--- src/rtl/sccb_target_pkg.sv ---
// rtl/sccb_target_pkg.sv - shared SCCB responder constants, state codes and ID match helper
package sccb_target_pkg;

   localparam logic [7:0] SCCB_ID_OV7670 = 8'h42;
   localparam logic [3:0] PHASE_BITS     = 4'd9;

   localparam logic [3:0] ST_IDLE     = 4'd0;
   localparam logic [3:0] ST_ID       = 4'd1;
   localparam logic [3:0] ST_ID_ACK   = 4'd2;
   localparam logic [3:0] ST_SUB      = 4'd3;
   localparam logic [3:0] ST_SUB_ACK  = 4'd4;
   localparam logic [3:0] ST_DATA     = 4'd5;
   localparam logic [3:0] ST_DATA_ACK = 4'd6;
   localparam logic [3:0] ST_RD_DATA  = 4'd7;
   localparam logic [3:0] ST_RD_NA    = 4'd8;
   localparam logic [3:0] ST_IGNORE   = 4'd9;

   // The R/W bit (bit 0) never takes part in address matching.
   function automatic logic id_match(input logic [7:0] rx_id, input logic [7:0] dev_id);
      return (rx_id | 8'h01) == (dev_id | 8'h01);
   endfunction

endpackage

--- src/rtl/sccb_line_sync.sv ---
// rtl/sccb_line_sync.sv - 2-FF synchronizer with rise/fall detect for one SCCB line
module sccb_line_sync (
   input  logic CLK,
   input  logic RST,
   input  logic i_line,
   output logic o_level,
   output logic o_rise,
   output logic o_fall
);

   logic [2:0] r_pipe;

   // Preset high so an idle bus produces no edge when reset is released.
   always_ff @(posedge CLK or negedge RST) begin
      if (!RST) begin
         r_pipe <= 3'b111;
      end else begin
         r_pipe <= {r_pipe[1:0], i_line};
      end
   end

   assign o_level = r_pipe[1];
   assign o_rise  = r_pipe[1] & ~r_pipe[2];
   assign o_fall  = ~r_pipe[1] & r_pipe[2];

endmodule

--- src/rtl/sccb_target.sv ---
// rtl/sccb_target.sv - SCCB responder: decodes 3-phase writes and 2-phase reads
module sccb_target
   import sccb_target_pkg::*;
#(
   parameter logic [7:0] DeviceID = SCCB_ID_OV7670,
   parameter bit         DriveAck = 1'b1
) (
   input  logic       CLK,
   input  logic       RST,
   input  logic       i_sio_c,
   input  logic       i_sio_d,
   output logic       o_sio_d_oe,
   output logic [7:0] o_sub_addr,
   output logic [7:0] o_wr_data,
   output logic       o_wr_valid,
   input  logic [7:0] i_rd_data,
   output logic       o_busy
);

   logic       w_c_level;
   logic       w_c_rise;
   logic       w_c_fall;
   logic       w_d_level;
   logic       w_d_rise;
   logic       w_d_fall;
   logic       w_start;
   logic       w_stop;
   logic [7:0] w_shift_in;

   logic [3:0] r_state;
   logic [3:0] r_bit_cnt;
   logic [7:0] r_shift;
   logic       r_rw;
   logic       r_oe;
   logic       r_busy;
   logic [7:0] r_sub_addr;
   logic [7:0] r_wr_data;
   logic       r_wr_pend;
   logic       r_wr_valid;

   sccb_line_sync u_sync_c (
      .CLK     (CLK),
      .RST     (RST),
      .i_line  (i_sio_c),
      .o_level (w_c_level),
      .o_rise  (w_c_rise),
      .o_fall  (w_c_fall)
   );

   sccb_line_sync u_sync_d (
      .CLK     (CLK),
      .RST     (RST),
      .i_line  (i_sio_d),
      .o_level (w_d_level),
      .o_rise  (w_d_rise),
      .o_fall  (w_d_fall)
   );

   assign w_start    = w_d_fall & w_c_level;
   assign w_stop     = w_d_rise & w_c_level;
   assign w_shift_in = {r_shift[6:0], w_d_level};

   always_ff @(posedge CLK or negedge RST) begin
      if (!RST) begin
         r_state    <= ST_IDLE;
         r_bit_cnt  <= 4'd0;
         r_shift    <= 8'd0;
         r_rw       <= 1'b0;
         r_oe       <= 1'b0;
         r_busy     <= 1'b0;
         r_sub_addr <= 8'd0;
         r_wr_data  <= 8'd0;
         r_wr_pend  <= 1'b0;
         r_wr_valid <= 1'b0;
      end else begin
         // The strobe pipeline sits outside the FSM priority chain so a START cannot swallow it.
         r_wr_pend  <= 1'b0;
         r_wr_valid <= r_wr_pend;
         if (w_stop) begin
            r_state   <= ST_IDLE;
            r_bit_cnt <= 4'd0;
            r_oe      <= 1'b0;
            r_busy    <= 1'b0;
         end else if (w_start) begin
            r_state   <= ST_ID;
            r_bit_cnt <= 4'd0;
            r_oe      <= 1'b0;
         end else if (w_c_rise) begin
            case (r_state)
               ST_ID: begin
                  r_shift   <= w_shift_in;
                  r_bit_cnt <= r_bit_cnt + 4'd1;
                  if (r_bit_cnt == 4'd7) begin
                     if (id_match(w_shift_in, DeviceID)) begin
                        r_state <= ST_ID_ACK;
                        r_busy  <= 1'b1;
                        r_rw    <= w_d_level;
                     end else begin
                        r_state <= ST_IGNORE;
                     end
                  end
               end
               ST_SUB: begin
                  r_shift   <= w_shift_in;
                  r_bit_cnt <= r_bit_cnt + 4'd1;
                  if (r_bit_cnt == 4'd7) begin
                     r_sub_addr <= w_shift_in;
                     r_state    <= ST_SUB_ACK;
                  end
               end
               ST_DATA: begin
                  r_shift   <= w_shift_in;
                  r_bit_cnt <= r_bit_cnt + 4'd1;
                  if (r_bit_cnt == 4'd7) begin
                     r_wr_data <= w_shift_in;
                     r_wr_pend <= 1'b1;
                     r_state   <= ST_DATA_ACK;
                  end
               end
               ST_ID_ACK, ST_SUB_ACK, ST_DATA_ACK: begin
                  r_bit_cnt <= r_bit_cnt + 4'd1;
               end
               ST_RD_DATA: begin
                  // Rotate so the next bit to drive is always at bit 7.
                  r_shift   <= {r_shift[6:0], r_shift[7]};
                  r_bit_cnt <= r_bit_cnt + 4'd1;
                  if (r_bit_cnt == 4'd7) begin
                     r_state <= ST_RD_NA;
                  end
               end
               ST_RD_NA: begin
                  r_state <= ST_IGNORE;
               end
               default: begin
               end
            endcase
         end else if (w_c_fall) begin
            case (r_state)
               ST_ID_ACK, ST_SUB_ACK, ST_DATA_ACK: begin
                  if (r_bit_cnt == PHASE_BITS - 4'd1) begin
                     r_oe <= DriveAck;
                  end else if (r_bit_cnt == PHASE_BITS) begin
                     r_oe      <= 1'b0;
                     r_bit_cnt <= 4'd0;
                     if (r_state == ST_SUB_ACK) begin
                        r_state <= ST_DATA;
                     end else if (r_state == ST_DATA_ACK) begin
                        r_state <= ST_IGNORE;
                     end else if (r_rw) begin
                        r_state <= ST_RD_DATA;
                        r_shift <= i_rd_data;
                        r_oe    <= ~i_rd_data[7];
                     end else begin
                        r_state <= ST_SUB;
                     end
                  end
               end
               ST_RD_DATA: begin
                  r_oe <= ~r_shift[7];
               end
               ST_RD_NA, ST_IGNORE: begin
                  r_oe <= 1'b0;
               end
               default: begin
               end
            endcase
         end
      end
   end

   assign o_sio_d_oe = r_oe;
   assign o_sub_addr = r_sub_addr;
   assign o_wr_data  = r_wr_data;
   assign o_wr_valid = r_wr_valid;
   assign o_busy     = r_busy;

endmodule

--- config.mk ---
export PLATFORM = ihp-sg13g2
export DESIGN_NAME = sccb_target
export DESIGN_NICKNAME = d
export VERILOG_FILES = /design/src/rtl/sccb_target_pkg.sv /design/src/rtl/sccb_line_sync.sv /design/src/rtl/sccb_target.sv
export SDC_FILE = /design/constraint.sdc
export NUM_CORES = 1
export LEC_CHECK = 0
export CELL_PAD_IN_SITES_DETAIL_PLACEMENT = 0
export CELL_PAD_IN_SITES_GLOBAL_PLACEMENT = 1
export CORE_MARGIN = 24
export CORE_UTILIZATION = 54
export CTS_CLUSTER_DIAMETER = 60
export CTS_CLUSTER_SIZE = 8
export DETAILED_ROUTE_END_ITERATION = 7
export DONT_BUFFER_PORTS = 1
export PLACE_DENSITY = 0.94
export SETUP_SLACK_MARGIN = 0.05
export SYNTH_ARGS = -nofsm -noshare
export SYNTH_HDL_FRONTEND = slang
export SYNTH_SLANG_ARGS = --single-unit
--- constraint.sdc ---
create_clock -name CLK -period 3.2 [get_ports CLK]
set_input_delay 0 -clock CLK [delete_from_list [all_inputs] [get_ports CLK]]
set_output_delay 0 -clock CLK [all_outputs]
set_load 0.02 [all_outputs]
### Yosys cells after proc, flatten, opt, wreduce, memory -nomap -nowiden

Cells that the tools add are included.

| storage, ports and cells | value |
|---|---|
| bits in registers | 43 |
| output and inout port bits | 19 |
| logic and storage cells | 133 |

| cells by class | value |
|---|---|
| $add $sub $neg | 1 |
| equality and inequality tests | 27 |
| muxes and demuxes | 54 |
| bitwise logic cells | 14 |
| reductions and logical operators | 25 |

Operator list:

| kind | number |
|---|---|
| 4-bit two-way mux | 22 |
| 8-bit two-way mux | 8 |
| 5-bit inequality test (second input constant) | 5 |
| 4-bit by 3-bit == test with 1-bit output (second input constant) | 5 |
| 1-bit two-way mux | 20 |
| 4-bit one-hot mux with 5 select lines | 1 |
| 5-bit AND reduction | 4 |
| 4-bit == test (second input constant) | 4 |
| 8-bit one-hot mux with 2 select lines | 1 |
| 2-bit nonzero test | 8 |
| 4-bit nonzero test | 3 |
| 10-bit AND reduction | 1 |
| 9-bit AND reduction | 1 |
| 4-bit by 2-bit == test with 1-bit output (second input constant) | 2 |
| 2-bit by 1-bit inequality test with 1-bit output (second input constant) | 4 |
| 8-bit inequality test (second input constant) | 1 |
| 1-bit inverter | 8 |
| 7-bit by 6-bit == test with 1-bit output (second input constant) | 1 |
| 7-bit OR reduction | 1 |
| 1-bit bitwise AND | 6 |
| 3-bit inequality test (second input constant) | 2 |
| 6-bit AND reduction | 1 |
| 3-bit OR reduction | 2 |
| 5-bit nonzero test | 1 |
| 9 further kinds | 9 |

### Depth between registers and ports, before layout

Gate-level depths: netlist (run 1).

| logic depth | value |
|---|---|
| word-level depth | 11 |
| depth in mapped cells | 7 |
| depth with buffers taken out | 5 |

### Hierarchy

From an unflattened synthesis (run 1), not the netlist that was laid out.

| second synthesis, totals | value |
|---|---|
| cell total of the unflattened synthesis | 196 |
| area total of the unflattened synthesis | 3929.9 µm² |

Modules (own cells, without submodules):

| module | instances | cells each | area an instance (µm²) |
|---|---|---|---|
| sccb_target | 1 | 182 | 3563.4 |
| sccb_line_sync | 2 | 7 | 183.3 |

### Worst setup path after synthesis (run 1)

No wires, ideal clock.

| path | value |
|---|---|
| kind | register -> register |
| start | register r_state[2] |
| end | register r_shift[2] |
| data arrival time | 983 ps |
| path slack | 2099 ps |
| cell stages (with the launch flop) | 8 |
| path buffers | 2 |
| cells stage by stage | dfrbpq_1 buf_4 nor2_2 nor4_2 a21o_1 nand4_1 buf_4 mux2_1 |

| on the way | value |
|---|---|
| word-level cells in the longest chain between the ends | 4 |

RTL lines:

| what | line | text |
|---|---|---|
| from (decl) | sccb_target.sv:30 | `logic [3:0] r_state;` |
| from (signal assigned) | sccb_target.sv:65 | `r_state <= ST_IDLE;` |
| from (signal assigned) | sccb_target.sv:80 | `r_state <= ST_IDLE;` |
| from (signal assigned) | sccb_target.sv:85 | `r_state <= ST_ID;` |
| 4-bit by 3-bit == test with 1-bit output, or another cell as far along | sccb_target.sv:89 | `case (r_state)` |
| 3-bit OR reduction (on tied branches) | -- |  |
| 3-bit inequality test (no source line) / 2-bit nonzero test (equally long branches) | -- |  |
| 10-bit AND reduction (no source line) (*) | -- |  |
| to (signal assigned) | sccb_target.sv:91 | `r_shift <= w_shift_in;` |
| to (signal assigned) | sccb_target.sv:104 | `r_shift <= w_shift_in;` |
| to (signal assigned) | sccb_target.sv:112 | `r_shift <= w_shift_in;` |
| to (decl) | sccb_target.sv:32 | `logic [7:0] r_shift;` |

Every way passes the cells marked *; elsewhere a longest branch is shown, timed or not.
A chain may end at the register's enable or synchronous reset.

### Final worst setup path (run 1)

| path | value |
|---|---|
| start | register u_sync_c.r_pipe[2] |
| end | register r_shift[3] |

| on the way | value |
|---|---|
| word-level cells in the longest chain between the ends | 4 |

RTL lines:

| what | line | text |
|---|---|---|
| from (decl) | sccb_line_sync.sv:11 | `logic [2:0] r_pipe;` |
| from (signal assigned) | sccb_line_sync.sv:18 | `r_pipe <= {r_pipe[1:0], i_line};` |
| 1-bit inverter | sccb_line_sync.sv:23 | `assign o_rise = r_pipe[1] & ~r_pipe[2];` |
| 1-bit bitwise AND | sccb_line_sync.sv:23 |  |
| 3-bit inequality test (no source line), or another cell as far along | -- |  |
| 10-bit AND reduction (no source line) | -- |  |

Parallel ways exist; a longest one is shown, timed or not.

==> run summary, run 1 <==
status - finished clean
Mapped Area - 3940 um^2
CTS sink count - 43
Clk Latency, worst-skew pair - 0.23 ns
Logic pwr share - 11.6%
TritonCTS buffer count - 9
Final Wtd Congestion - 0.501
Top-Level Pins - 31
P&R area growth vs syn - 7.91%
setup TNS - 0 ns
Hold Path Cell Cnt - 2
Setup WS pre-CTS - 1.46 ns
Clock Path Buffers - 2
top cell type's share of synthesized area - 53.4%
Reg2Reg Setup Slack - 1.43 ns
Die H - 133 um
crit end category - flop
max-slew violation count - 0
post-synthesis sequential area ratio - 53.4%
setup ws final - 1.43 ns
worst setup path startpoint - u_sync_c.r_pipe[2]
Final Critical Period - 1.77 ns
well-tap cell count - 0
RSZ-0062 raised after global routing - false
Vias - 1701
synth top area cells - dfrbpq_1 53%, mux2_1 14%, o21ai_1 5.5%
Port Buffers - 0
kind of critical path - reg -> reg
pins over their fanout limit - 0
starting density of the core - 58.2%
Gate Count Post-Synth - 212
reg2reg end - r_shift[3]
critical path arrival - 1.87 ns
Syn. warnings - 1
fin nets - 249
#FFs+latches synth - 43
Fmax - 565 MHz
max-cap violation count - 0
pwr dens - 285 nW/um^2
largest net degree at the start of global routing - 44
core area - 6780 um^2
first-pass GRT wire length - 11400 um
Antenna Cells - 0
Tightest Pin Transition - 0.602 ns
Tot Pwr - 1.21 mW
CTS tree - done
Seq pwr share - 69.6%
Yosys cell types - 27
switching share of power - 20.1%
Post-synth top flop - dfrbpq_1
DR pass1 iterations - 4
Crit Reg-Reg Startpoint - u_sync_c.r_pipe[2]
worst-path maximum fanout - 8
Tcrit/Tclk final - 55.3%
setup violators final - 0
vias per inst - 7.09
Int Pwr - 0.971 mW
post-detail-place hpwl - 5190 um
die area - 17800 um^2
Slew Limit Headroom - 76.0%
vias in the first global route - 1664
drt drc - 0
clock share of power - 18.8%
clock root buffer - buf_4
Worst Skew - 0.0100 ns
CP Launch Type - flop
Clk pin slew, worst setup/hold paths - 0.04 ns
Worst Path Required - 3.30 ns
Synth top cells by count - 43 x dfrbpq_1, 30 x mux2_1, 24 x o21ai_1, 17 x nand2_1, 12 x nor2_1
grt total ovfl - 0
Hold Crit Class - in -> reg
LEAKAGE - 180 nW
Total Routing Usage GR - 5.75%
die width - 133 um
Avg Cell Area, Syn - 18.6 um^2
synthesized net count - 224
initial antenna violation count - 0
Routed Antenna Nets - 0
leading area contributor after synthesis - dfrbpq_1
H-tree levels - 3
row cnt - 21
Final Hold Fails - 0
share of cells above drive strength 1 - 5.42%
R2R depth - 6
peak supply drop - 2.25 mV
CP Capture Point - r_shift[3]
post-DR wirelength/cell - 30.8 um
initial DRC count - 140
final wirelength - 7380 um
Net Sw Power - 0.244 mW
most frequent cell after synthesis - dfrbpq_1
[state kept, by name, summed over array words and instances (netlist names)]
register	flops
u_sync_d.r_pipe	3
r_shift	8
o_busy	1
r_rw	1
u_sync_c.r_pipe	3
r_wr_pend	1
o_sub_addr	8
o_wr_data	8
o_wr_valid	1
o_sio_d_oe	1
r_state	4
r_bit_cnt	4
[critical path, cell delays in order, from the launching register on]
cell      delay [ns]
dfrbpq_1        0.20
nor2b_1         0.30
buf_1           0.24
nand2_1         0.09
o21ai_1         0.05
nand4_1         0.52
mux2_1          0.26
[what timing repair did]
action / in CTS / in global routing
setup buffers: 0 / 0
resized for setup: 0 / 0
hold buffers: 8 / 1
hold endpoints to repair: 50 / 1
[cell type report]
class	count	area, um^2
multi-input combinational	150	1690
timing repair buffer	23	249
clock inverter	5	27.2
sequential	43	2110
clock buffer	9	131
inverter	10	54.4
fill	337	2530
[layer usage]
layer   up-vias  routed length (um)  GRT usage (%)  share of wire (%)
Metal1      830                   -              -                  -
Metal2      786                3710           15.0                 50
Metal3       79                3210           8.56                 43
Metal4        6                 431          0.234                5.8
Metal5        -                  33              0               0.45
[cells by family (layout without fill, tap and decap cells)]
family / count (synthesis) / after routing / share of synthesized area [%]
AOI/OAI and AO/OA: 42 / 42 / 10.6
xor gates and xnor gates: 2 / 2 / 0.736
buffers and inverters: 19 / 47 / 3.77
DFF: 43 / 43 / 53.4
muxes: 30 / 30 / 13.8
and+or+nand+nor: 76 / 76 / 17.7
[cell usage in the layout, fill, tap and decap left out, drive strengths merged, types with 5 or more instances in the layout]
master       synthesis  final
nand2               17     17
nor3                 7      7
a21oi                9      9
buf                  9     23
nor2b                5      5
nand2b               6      6
a21o                 5      5
nor2                14     14
and2                 5      5
nand3                6      6
inv                 10     15
dfrbpq              43     43
mux2                30     30
o21ai               24     24
dlygate4sd3          0      9
[worst min path at each step]
stage	from	slack, ns	end
after global routing	i_rd_data[6]	0.007	r_shift[6]
after detailed placement	i_sio_d	0.05	u_sync_d.r_pipe[0]
final	i_rd_data[6]	0.02	r_shift[6]
after floorplan	i_sio_c	0.05	u_sync_c.r_pipe[0]
after CTS	i_rd_data[3]	0.007	r_shift[3]
after global placement	i_sio_c	0.06	u_sync_c.r_pipe[0]
[through the flow]
stage / std cells / util, % / cell area, um^2 / hold WS [ns]
floorplan: 212 / - / 3940 / 0.0508
global placement: 210 / 57.5 / 3900 / 0.0565
detailed placement: 210 / 57.5 / 3900 / 0.0549
CTS: 232 / 61.8 / 4190 / 0.00742
global route: 240 / 62.8 / 4260 / 0.00736
finish: 240 / 62.8 / 4260 / 0.0238
[power by group through the flow]
stage / registers (mW) / clock network [mW] / logic (mW)
after global routing: 0.853 / 0.256 / 0.155
after detailed placement: 0.854 / 0 / 0.121
after global placement: 0.851 / 0 / 0.117
final: 0.845 / 0.229 / 0.141
after CTS: 0.846 / 0.234 / 0.135
after floorplan: 0.836 / 0 / 0.105
Power figures use the tool's default switching activity.
==> inputs of run 2 (changes only) <==
--- a/config.mk
+++ b/config.mk
@@ -8,12 +8,12 @@
 export CELL_PAD_IN_SITES_DETAIL_PLACEMENT = 0
 export CELL_PAD_IN_SITES_GLOBAL_PLACEMENT = 1
 export CORE_MARGIN = 24
-export CORE_UTILIZATION = 54
+export CORE_UTILIZATION = 50
 export CTS_CLUSTER_DIAMETER = 60
 export CTS_CLUSTER_SIZE = 8
 export DETAILED_ROUTE_END_ITERATION = 7
 export DONT_BUFFER_PORTS = 1
-export PLACE_DENSITY = 0.94
+export PLACE_DENSITY = 0.89
 export SETUP_SLACK_MARGIN = 0.05
 export SYNTH_ARGS = -nofsm -noshare
 export SYNTH_HDL_FRONTEND = slang
==> constraint.sdc (replaced) <==
create_clock -name CLK -period 1.8 [get_ports CLK]
set_input_delay 0 -clock CLK [delete_from_list [all_inputs] [get_ports CLK]]
set_output_delay 0 -clock CLK [all_outputs]
set_load 0.02 [all_outputs]
==> run summary, run 2 (same netlist as run 1, synthesis figures left out) <==
well-tap cell count - 0 (unchanged)
TritonCTS buffer count - 9 (unchanged)
CP Launch Type - flop (unchanged)
Final Critical Period - 1.45 ns (was 1.77 ns)
Top-Level Pins - 31 (unchanged)
row cnt - 22 (was 21)
Final Wtd Congestion - 0.476 (was 0.501)
share of cells above drive strength 1 - 5.31% (was 5.42%)
most frequent cells in the layout - 43 x dfrbpq_1, 30 x mux2_1, 24 x o21ai_1 (unchanged)
initial DRC count - 102 (was 140)
initial antenna violation count - 0 (unchanged)
Reg2Reg Setup Slack - 0.35 ns (was 1.43 ns)
post-detail-place hpwl - 4880 um (was 5190 um)
Crit Reg-Reg Startpoint - u_sync_c.r_pipe[2] (unchanged)
FF+latch area - 2110 um^2 (unchanged)
fillers - 389 (was 337)
clock root buffer - buf_4 (unchanged)
CTS sink count - 43 (unchanged)
Total Routing Usage GR - 5.07% (was 5.75%)
Worst Path Required - 1.90 ns (was 3.30 ns)
worst setup path startpoint - u_sync_c.r_pipe[2] (unchanged)
pins over their fanout limit - 0 (unchanged)
peak supply drop - 4.25 mV (was 2.25 mV)
max incr delay on CP - 0.32 ns (was 0.52 ns)
startpoint of the worst hold path - i_rd_data[7] (was i_rd_data[6])
first-pass GRT wire length - 10800 um (was 11400 um)
Slew Limit Headroom - 86.2% (was 76.0%)
RSZ-0062 raised after global routing - false (unchanged)
Vias - 1604 (was 1701)
setup violators final - 0 (unchanged)
setup TNS - 0 ns (unchanged)
starting density of the core - 53.4% (was 58.2%)
max-cap violation count - 0 (unchanged)
Post-CTS Setup Inserts - 0 (unchanged)
worst-path maximum fanout - 8 (unchanged)
Die H - 137 um (was 133 um)
placed inst area - 3930 um^2 (was 3900 um^2)
commonest non-fill, non-tap cell in the layout - dfrbpq_1 (unchanged)
Final Hold Fails - 0 (unchanged)
family with the most delay on the worst path - buffers and inverters (was simple AND/OR/NAND/NOR gates)
Port Buffers - 0 (unchanged)
Fmax - 690 MHz (was 565 MHz)
critical path arrival - 1.55 ns (was 1.87 ns)
CTS tree - done (unchanged)
vias in the first global route - 1660 (was 1664)
core area - 7380 um^2 (was 6780 um^2)
Routed Antenna Nets - 0 (unchanged)
crit end category - flop (unchanged)
Clk Latency, worst-skew pair - 0.23 ns (about the same)
kind of critical path - reg -> reg (unchanged)
Antenna Cells - 0 (unchanged)
Clock Path Buffers - 2 (unchanged)
most used cell, CP - buf_1
fin nets - 254 (was 249)
drt drc - 0 (unchanged)
largest net degree at the start of global routing - 44 (unchanged)
crit path max-delay cell type - nor2b_1 (was nand4_1)
Tightest Pin Transition - 0.347 ns (was 0.602 ns)
Hold Crit Class - in -> reg (unchanged)
Tcrit/Tclk final - 80.5% (was 55.3%)
die width - 137 um (was 133 um)
Worst Path Buf+Inv - 2 (was 1)
final wirelength - 7010 um (was 7380 um)
max-slew violation count - 0 (unchanged)
Critical Path, Cell by Cell - nor2b_1, buf_1, o21ai_1, nand4_1, buf_1, mux2_1 (was nor2b_1, buf_1, nand2_1, o21ai_1, nand4_1, mux2_1)
post-DR wirelength/cell - 28.6 um (was 30.8 um)
Tot Pwr - 2.16 mW (was 1.21 mW)
status - finished clean (unchanged)
final instance area - 4300 um^2 (was 4260 um^2)
vias per inst - 6.55 (was 7.09)
Clk pin slew, worst setup/hold paths - 0.04 ns (about the same)
pwr dens - 501 nW/um^2 (was 285 nW/um^2)
P&R area growth vs syn - 9.06% (was 7.91%)
Worst Skew - 0.0124 ns (was 0.0100 ns)
LEAKAGE - 214 nW (was 180 nW)
DR pass1 iterations - 4 (unchanged)
die area - 18700 um^2 (was 17800 um^2)
H-tree levels - 3 (unchanged)
area of the multi-input gates - 1690 um^2 (unchanged)
grt total ovfl - 0 (unchanged)
[run 2: cell types whose count changed in the layout (fill, tap and decap cells not counted)]
cell           change
buf_1              +4
dlygate4sd3_1      +1
[run 2: layout make-up]
type,instances,area share [%]
inverters,10,1.27
clock inverters,5,0.633
repair buffers,28,6.83
multi-input cells,150,39.3
flip-flops and latches,43,49.0
clock buffers,9,3.04
[run 2: path summary, 6_finish.rpt]
path	cells past startpoint	endpoint
worst max-delay path	6	r_shift[2]
worst min-delay path	3	r_shift[7]
worst max register to register	6	r_shift[2]
worst min register to register	0	o_wr_valid
max in group asynchronous	4	u_sync_c.r_pipe[0]
min in group asynchronous	3	r_shift[3]
[run 2: timing repair]
item                      in CTS  in global routing
hold buffers                  10                  0
resized for setup              0                  0
hold endpoints to repair      52                  0
[run 2: worst register-to-register path, stage delays in order, from the launching register on]
cell and delay (ns):
dfrbpq_1 0.20, nor2b_1 0.32, buf_1 0.21, o21ai_1 0.09, nand4_1 0.06, buf_1 0.22
mux2_1 0.23
[run 2: stage by stage]
step | hold WS, ns | worst slack, ns | utilization [%] | instances
after detailed placement | 0.0521 | 0.386 | 53.2 | 214
after global placement | 0.0535 | 0.397 | 53.2 | 214
final | 0.0892 | 0.350 | 58.3 | 245
after CTS | 0.0736 | 0.367 | 57.6 | 238
after global routing | 0.0581 | 0.207 | 58.3 | 245
after floorplan | 0.0508 | 0.699 | - | 212
[run 2: per-layer routing]
metal	global-route usage [%]	up-vias	share of wire (%)	routed length [um]
Metal1	-	844	-	-
Metal2	12.4	735	54	3770
Metal3	8.29	23	45	3170
Metal4	0	2	0.80	56
Metal5	0	-	0.26	18
[run 2: power by group]
group | total (mW) | switching (mW) | internal, mW
Combinational | 0.251 | 0.133 | 0.118
Sequential | 1.50 | 0.0840 | 1.42
Clock | 0.403 | 0.211 | 0.192
==> inputs of run 3 (changes only) <==
==> constraint.sdc (replaced) <==
create_clock -name CLK -period 1.5 [get_ports CLK]
set_input_delay 0 -clock CLK [delete_from_list [all_inputs] [get_ports CLK]]
set_output_delay 0 -clock CLK [all_outputs]
set_load 0.02 [all_outputs]
==> run summary, run 3 (same netlist as run 1, synthesis figures left out) <==
status - finished clean (unchanged)
Final Hold Fails - 0 (unchanged)
setup TNS - 0 ns (unchanged)
Hold Crit Class - in -> reg (unchanged)
initial antenna violation count - 0 (unchanged)
final instance area - 4320 um^2 (was 4300 um^2)
drt drc - 0 (unchanged)
TritonCTS buffer count - 9 (unchanged)
share of cells above drive strength 1 - 5.62% (was 5.31%)
Setup WS pre-CTS - 0.203 ns (was 0.386 ns)
starting density of the core - 53.4% (unchanged)
Slew Limit Headroom - 86.8% (was 86.2%)
Routed Antenna Nets - 0 (unchanged)
Top-Level Pins - 31 (unchanged)
most frequent cells in the layout - 43 x dfrbpq_1, 30 x mux2_1, 24 x o21ai_1 (unchanged)
DR pass1 iterations - 4 (unchanged)
pwr dens - 600 nW/um^2 (was 501 nW/um^2)
max-slew violation count - 0 (unchanged)
RSZ-0062 raised after global routing - false (unchanged)
row cnt - 22 (unchanged)
peak supply drop - 3.38 mV (was 4.25 mV)
worst-path maximum fanout - 8 (unchanged)
P&R area growth vs syn - 9.61% (was 9.06%)
die width - 137 um (unchanged)
vias per inst - 6.77 (was 6.55)
Critical Path, Cell by Cell - nor2_2, nor4_2, a21o_1, nand4_1, buf_1, mux2_1 (was nor2b_1, buf_1, o21ai_1, nand4_1, buf_1, mux2_1)
Clk Latency, worst-skew pair - 0.23 ns (about the same)
Port Buffers - 0 (unchanged)
well-tap cell count - 0 (unchanged)
Die H - 137 um (unchanged)
Metal3 Wirelength - 3300 um (was 3170 um)
final wirelength - 7230 um (was 7010 um)
CTS tree - done (unchanged)
area of the multi-input gates - 1690 um^2 (unchanged)
CP Launch Type - flop (unchanged)
largest net degree at the start of global routing - 44 (unchanged)
Tot Pwr - 2.59 mW (was 2.16 mW)
Final Wtd Congestion - 0.467 (was 0.476)
Vias - 1685 (was 1604)
placed inst area - 3980 um^2 (was 3930 um^2)
DR WL Metal4 - 253 um (was 56 um)
Clock Path Buffers - 2 (unchanged)
initial DRC count - 87 (was 102)
critical path arrival - 1.43 ns (was 1.55 ns)
crit end category - flop (unchanged)
fin nets - 258 (was 254)
vias in the first global route - 1701 (was 1660)
setup violators final - 0 (unchanged)
FF+latch area - 2110 um^2 (unchanged)
max incr delay on CP - 0.26 ns (was 0.32 ns)
Worst Skew - 0.00469 ns (was 0.0124 ns)
die area - 18700 um^2 (unchanged)
post-detail-place hpwl - 5230 um (was 4880 um)
Final Critical Period - 1.32 ns (was 1.45 ns)
LEAKAGE - 215 nW (was 214 nW)
Hold WS - 0.0113 ns (was 0.0892 ns)
CTS sink count - 43 (unchanged)
Metal2 Routed Length - 3680 um (was 3770 um)
commonest non-fill, non-tap cell in the layout - dfrbpq_1 (unchanged)
pins over their fanout limit - 0 (unchanged)
Antenna Cells - 0 (unchanged)
Worst Path Required - 1.61 ns (was 1.90 ns)
fillers - 378 (was 389)
max-cap violation count - 0 (unchanged)
first-pass GRT wire length - 11200 um (was 10800 um)
kind of critical path - reg -> reg (unchanged)
Total Routing Usage GR - 5.26% (was 5.07%)
Fmax - 755 MHz (was 690 MHz)
clock root buffer - buf_4 (unchanged)
setup ws final - 0.175 ns (was 0.350 ns)
core area - 7380 um^2 (unchanged)
Tcrit/Tclk final - 88.3% (was 80.5%)
Clk pin slew, worst setup/hold paths - 0.04 ns (about the same)
Tightest Pin Transition - 0.332 ns (was 0.347 ns)
crit path max-delay cell type - dfrbpq_1 (was nor2b_1)
grt total ovfl - 0 (unchanged)
post-DR wirelength/cell - 29.0 um (was 28.6 um)
H-tree levels - 3 (unchanged)
run 3: cell count changes in the layout (fill, tap and decap cells not counted), sizes merged:
cell         change
buf              +5
dlygate4sd3      -1
run 3: repair_timing:
action / 4_1_cts / 5_1_grt
setup buffers: 0 / 0
hold buffers: 9 / 0
gates resized for setup: 0 / 0
hold endpoints to repair: 51 / 0
run 3: area by class of cell:
type,instances,area share (%)
Sequential cell,43,48.7
Inverter,10,1.26
Multi-Input combinational cell,150,39.1
Clock buffer,9,3.02
Clock inverter,5,0.629
Timing Repair Buffer,32,7.30
run 3: where the power goes:
group          switching [mW]  internal (mW)
Sequential             0.0883           1.70
Clock                   0.257          0.230
Combinational           0.169          0.146
Total                   0.514           2.08
run 3: worst max-delay path: cells and delay by family, from the launching register on:
kind / cells / cell delay [ns]
and+or+nand+nor: 3 / 0.40
DFF: 1 / 0.26
buffers and inverters: 1 / 0.20
AOI/OAI and AO/OA: 1 / 0.17
muxes: 1 / 0.17
run 3: layer usage:
| layer | share of wire (%) | global-route usage [%] |
|---|---|---|
| Metal5 | 0 | 0 |
| Metal4 | 3.5 | 0 |
| Metal3 | 46 | 8.46 |
| Metal2 | 51 | 13.1 |
run 3: worst paths after layout:
check	startpoint	end	slack (ns)	cells past startpoint
worst max-delay path	r_state[1]	r_shift[5]	0.18	6
worst min-delay path	i_rd_data[1]	r_shift[1]	0.01	2
worst max register to register	r_state[1]	r_shift[5]	0.18	6
worst min register to register	r_wr_pend	o_wr_valid	0.20	0
max in group asynchronous	RST	o_wr_data[1]	0.66	3
min in group asynchronous	RST	r_state[1]	0.53	2
run 3: through the flow:
stage | util, % | instances
CTS | 58.0 | 243
global route | 58.6 | 249
finish | 58.6 | 249
detailed placement | 53.8 | 220
floorplan | - | 212
global placement | 53.8 | 220
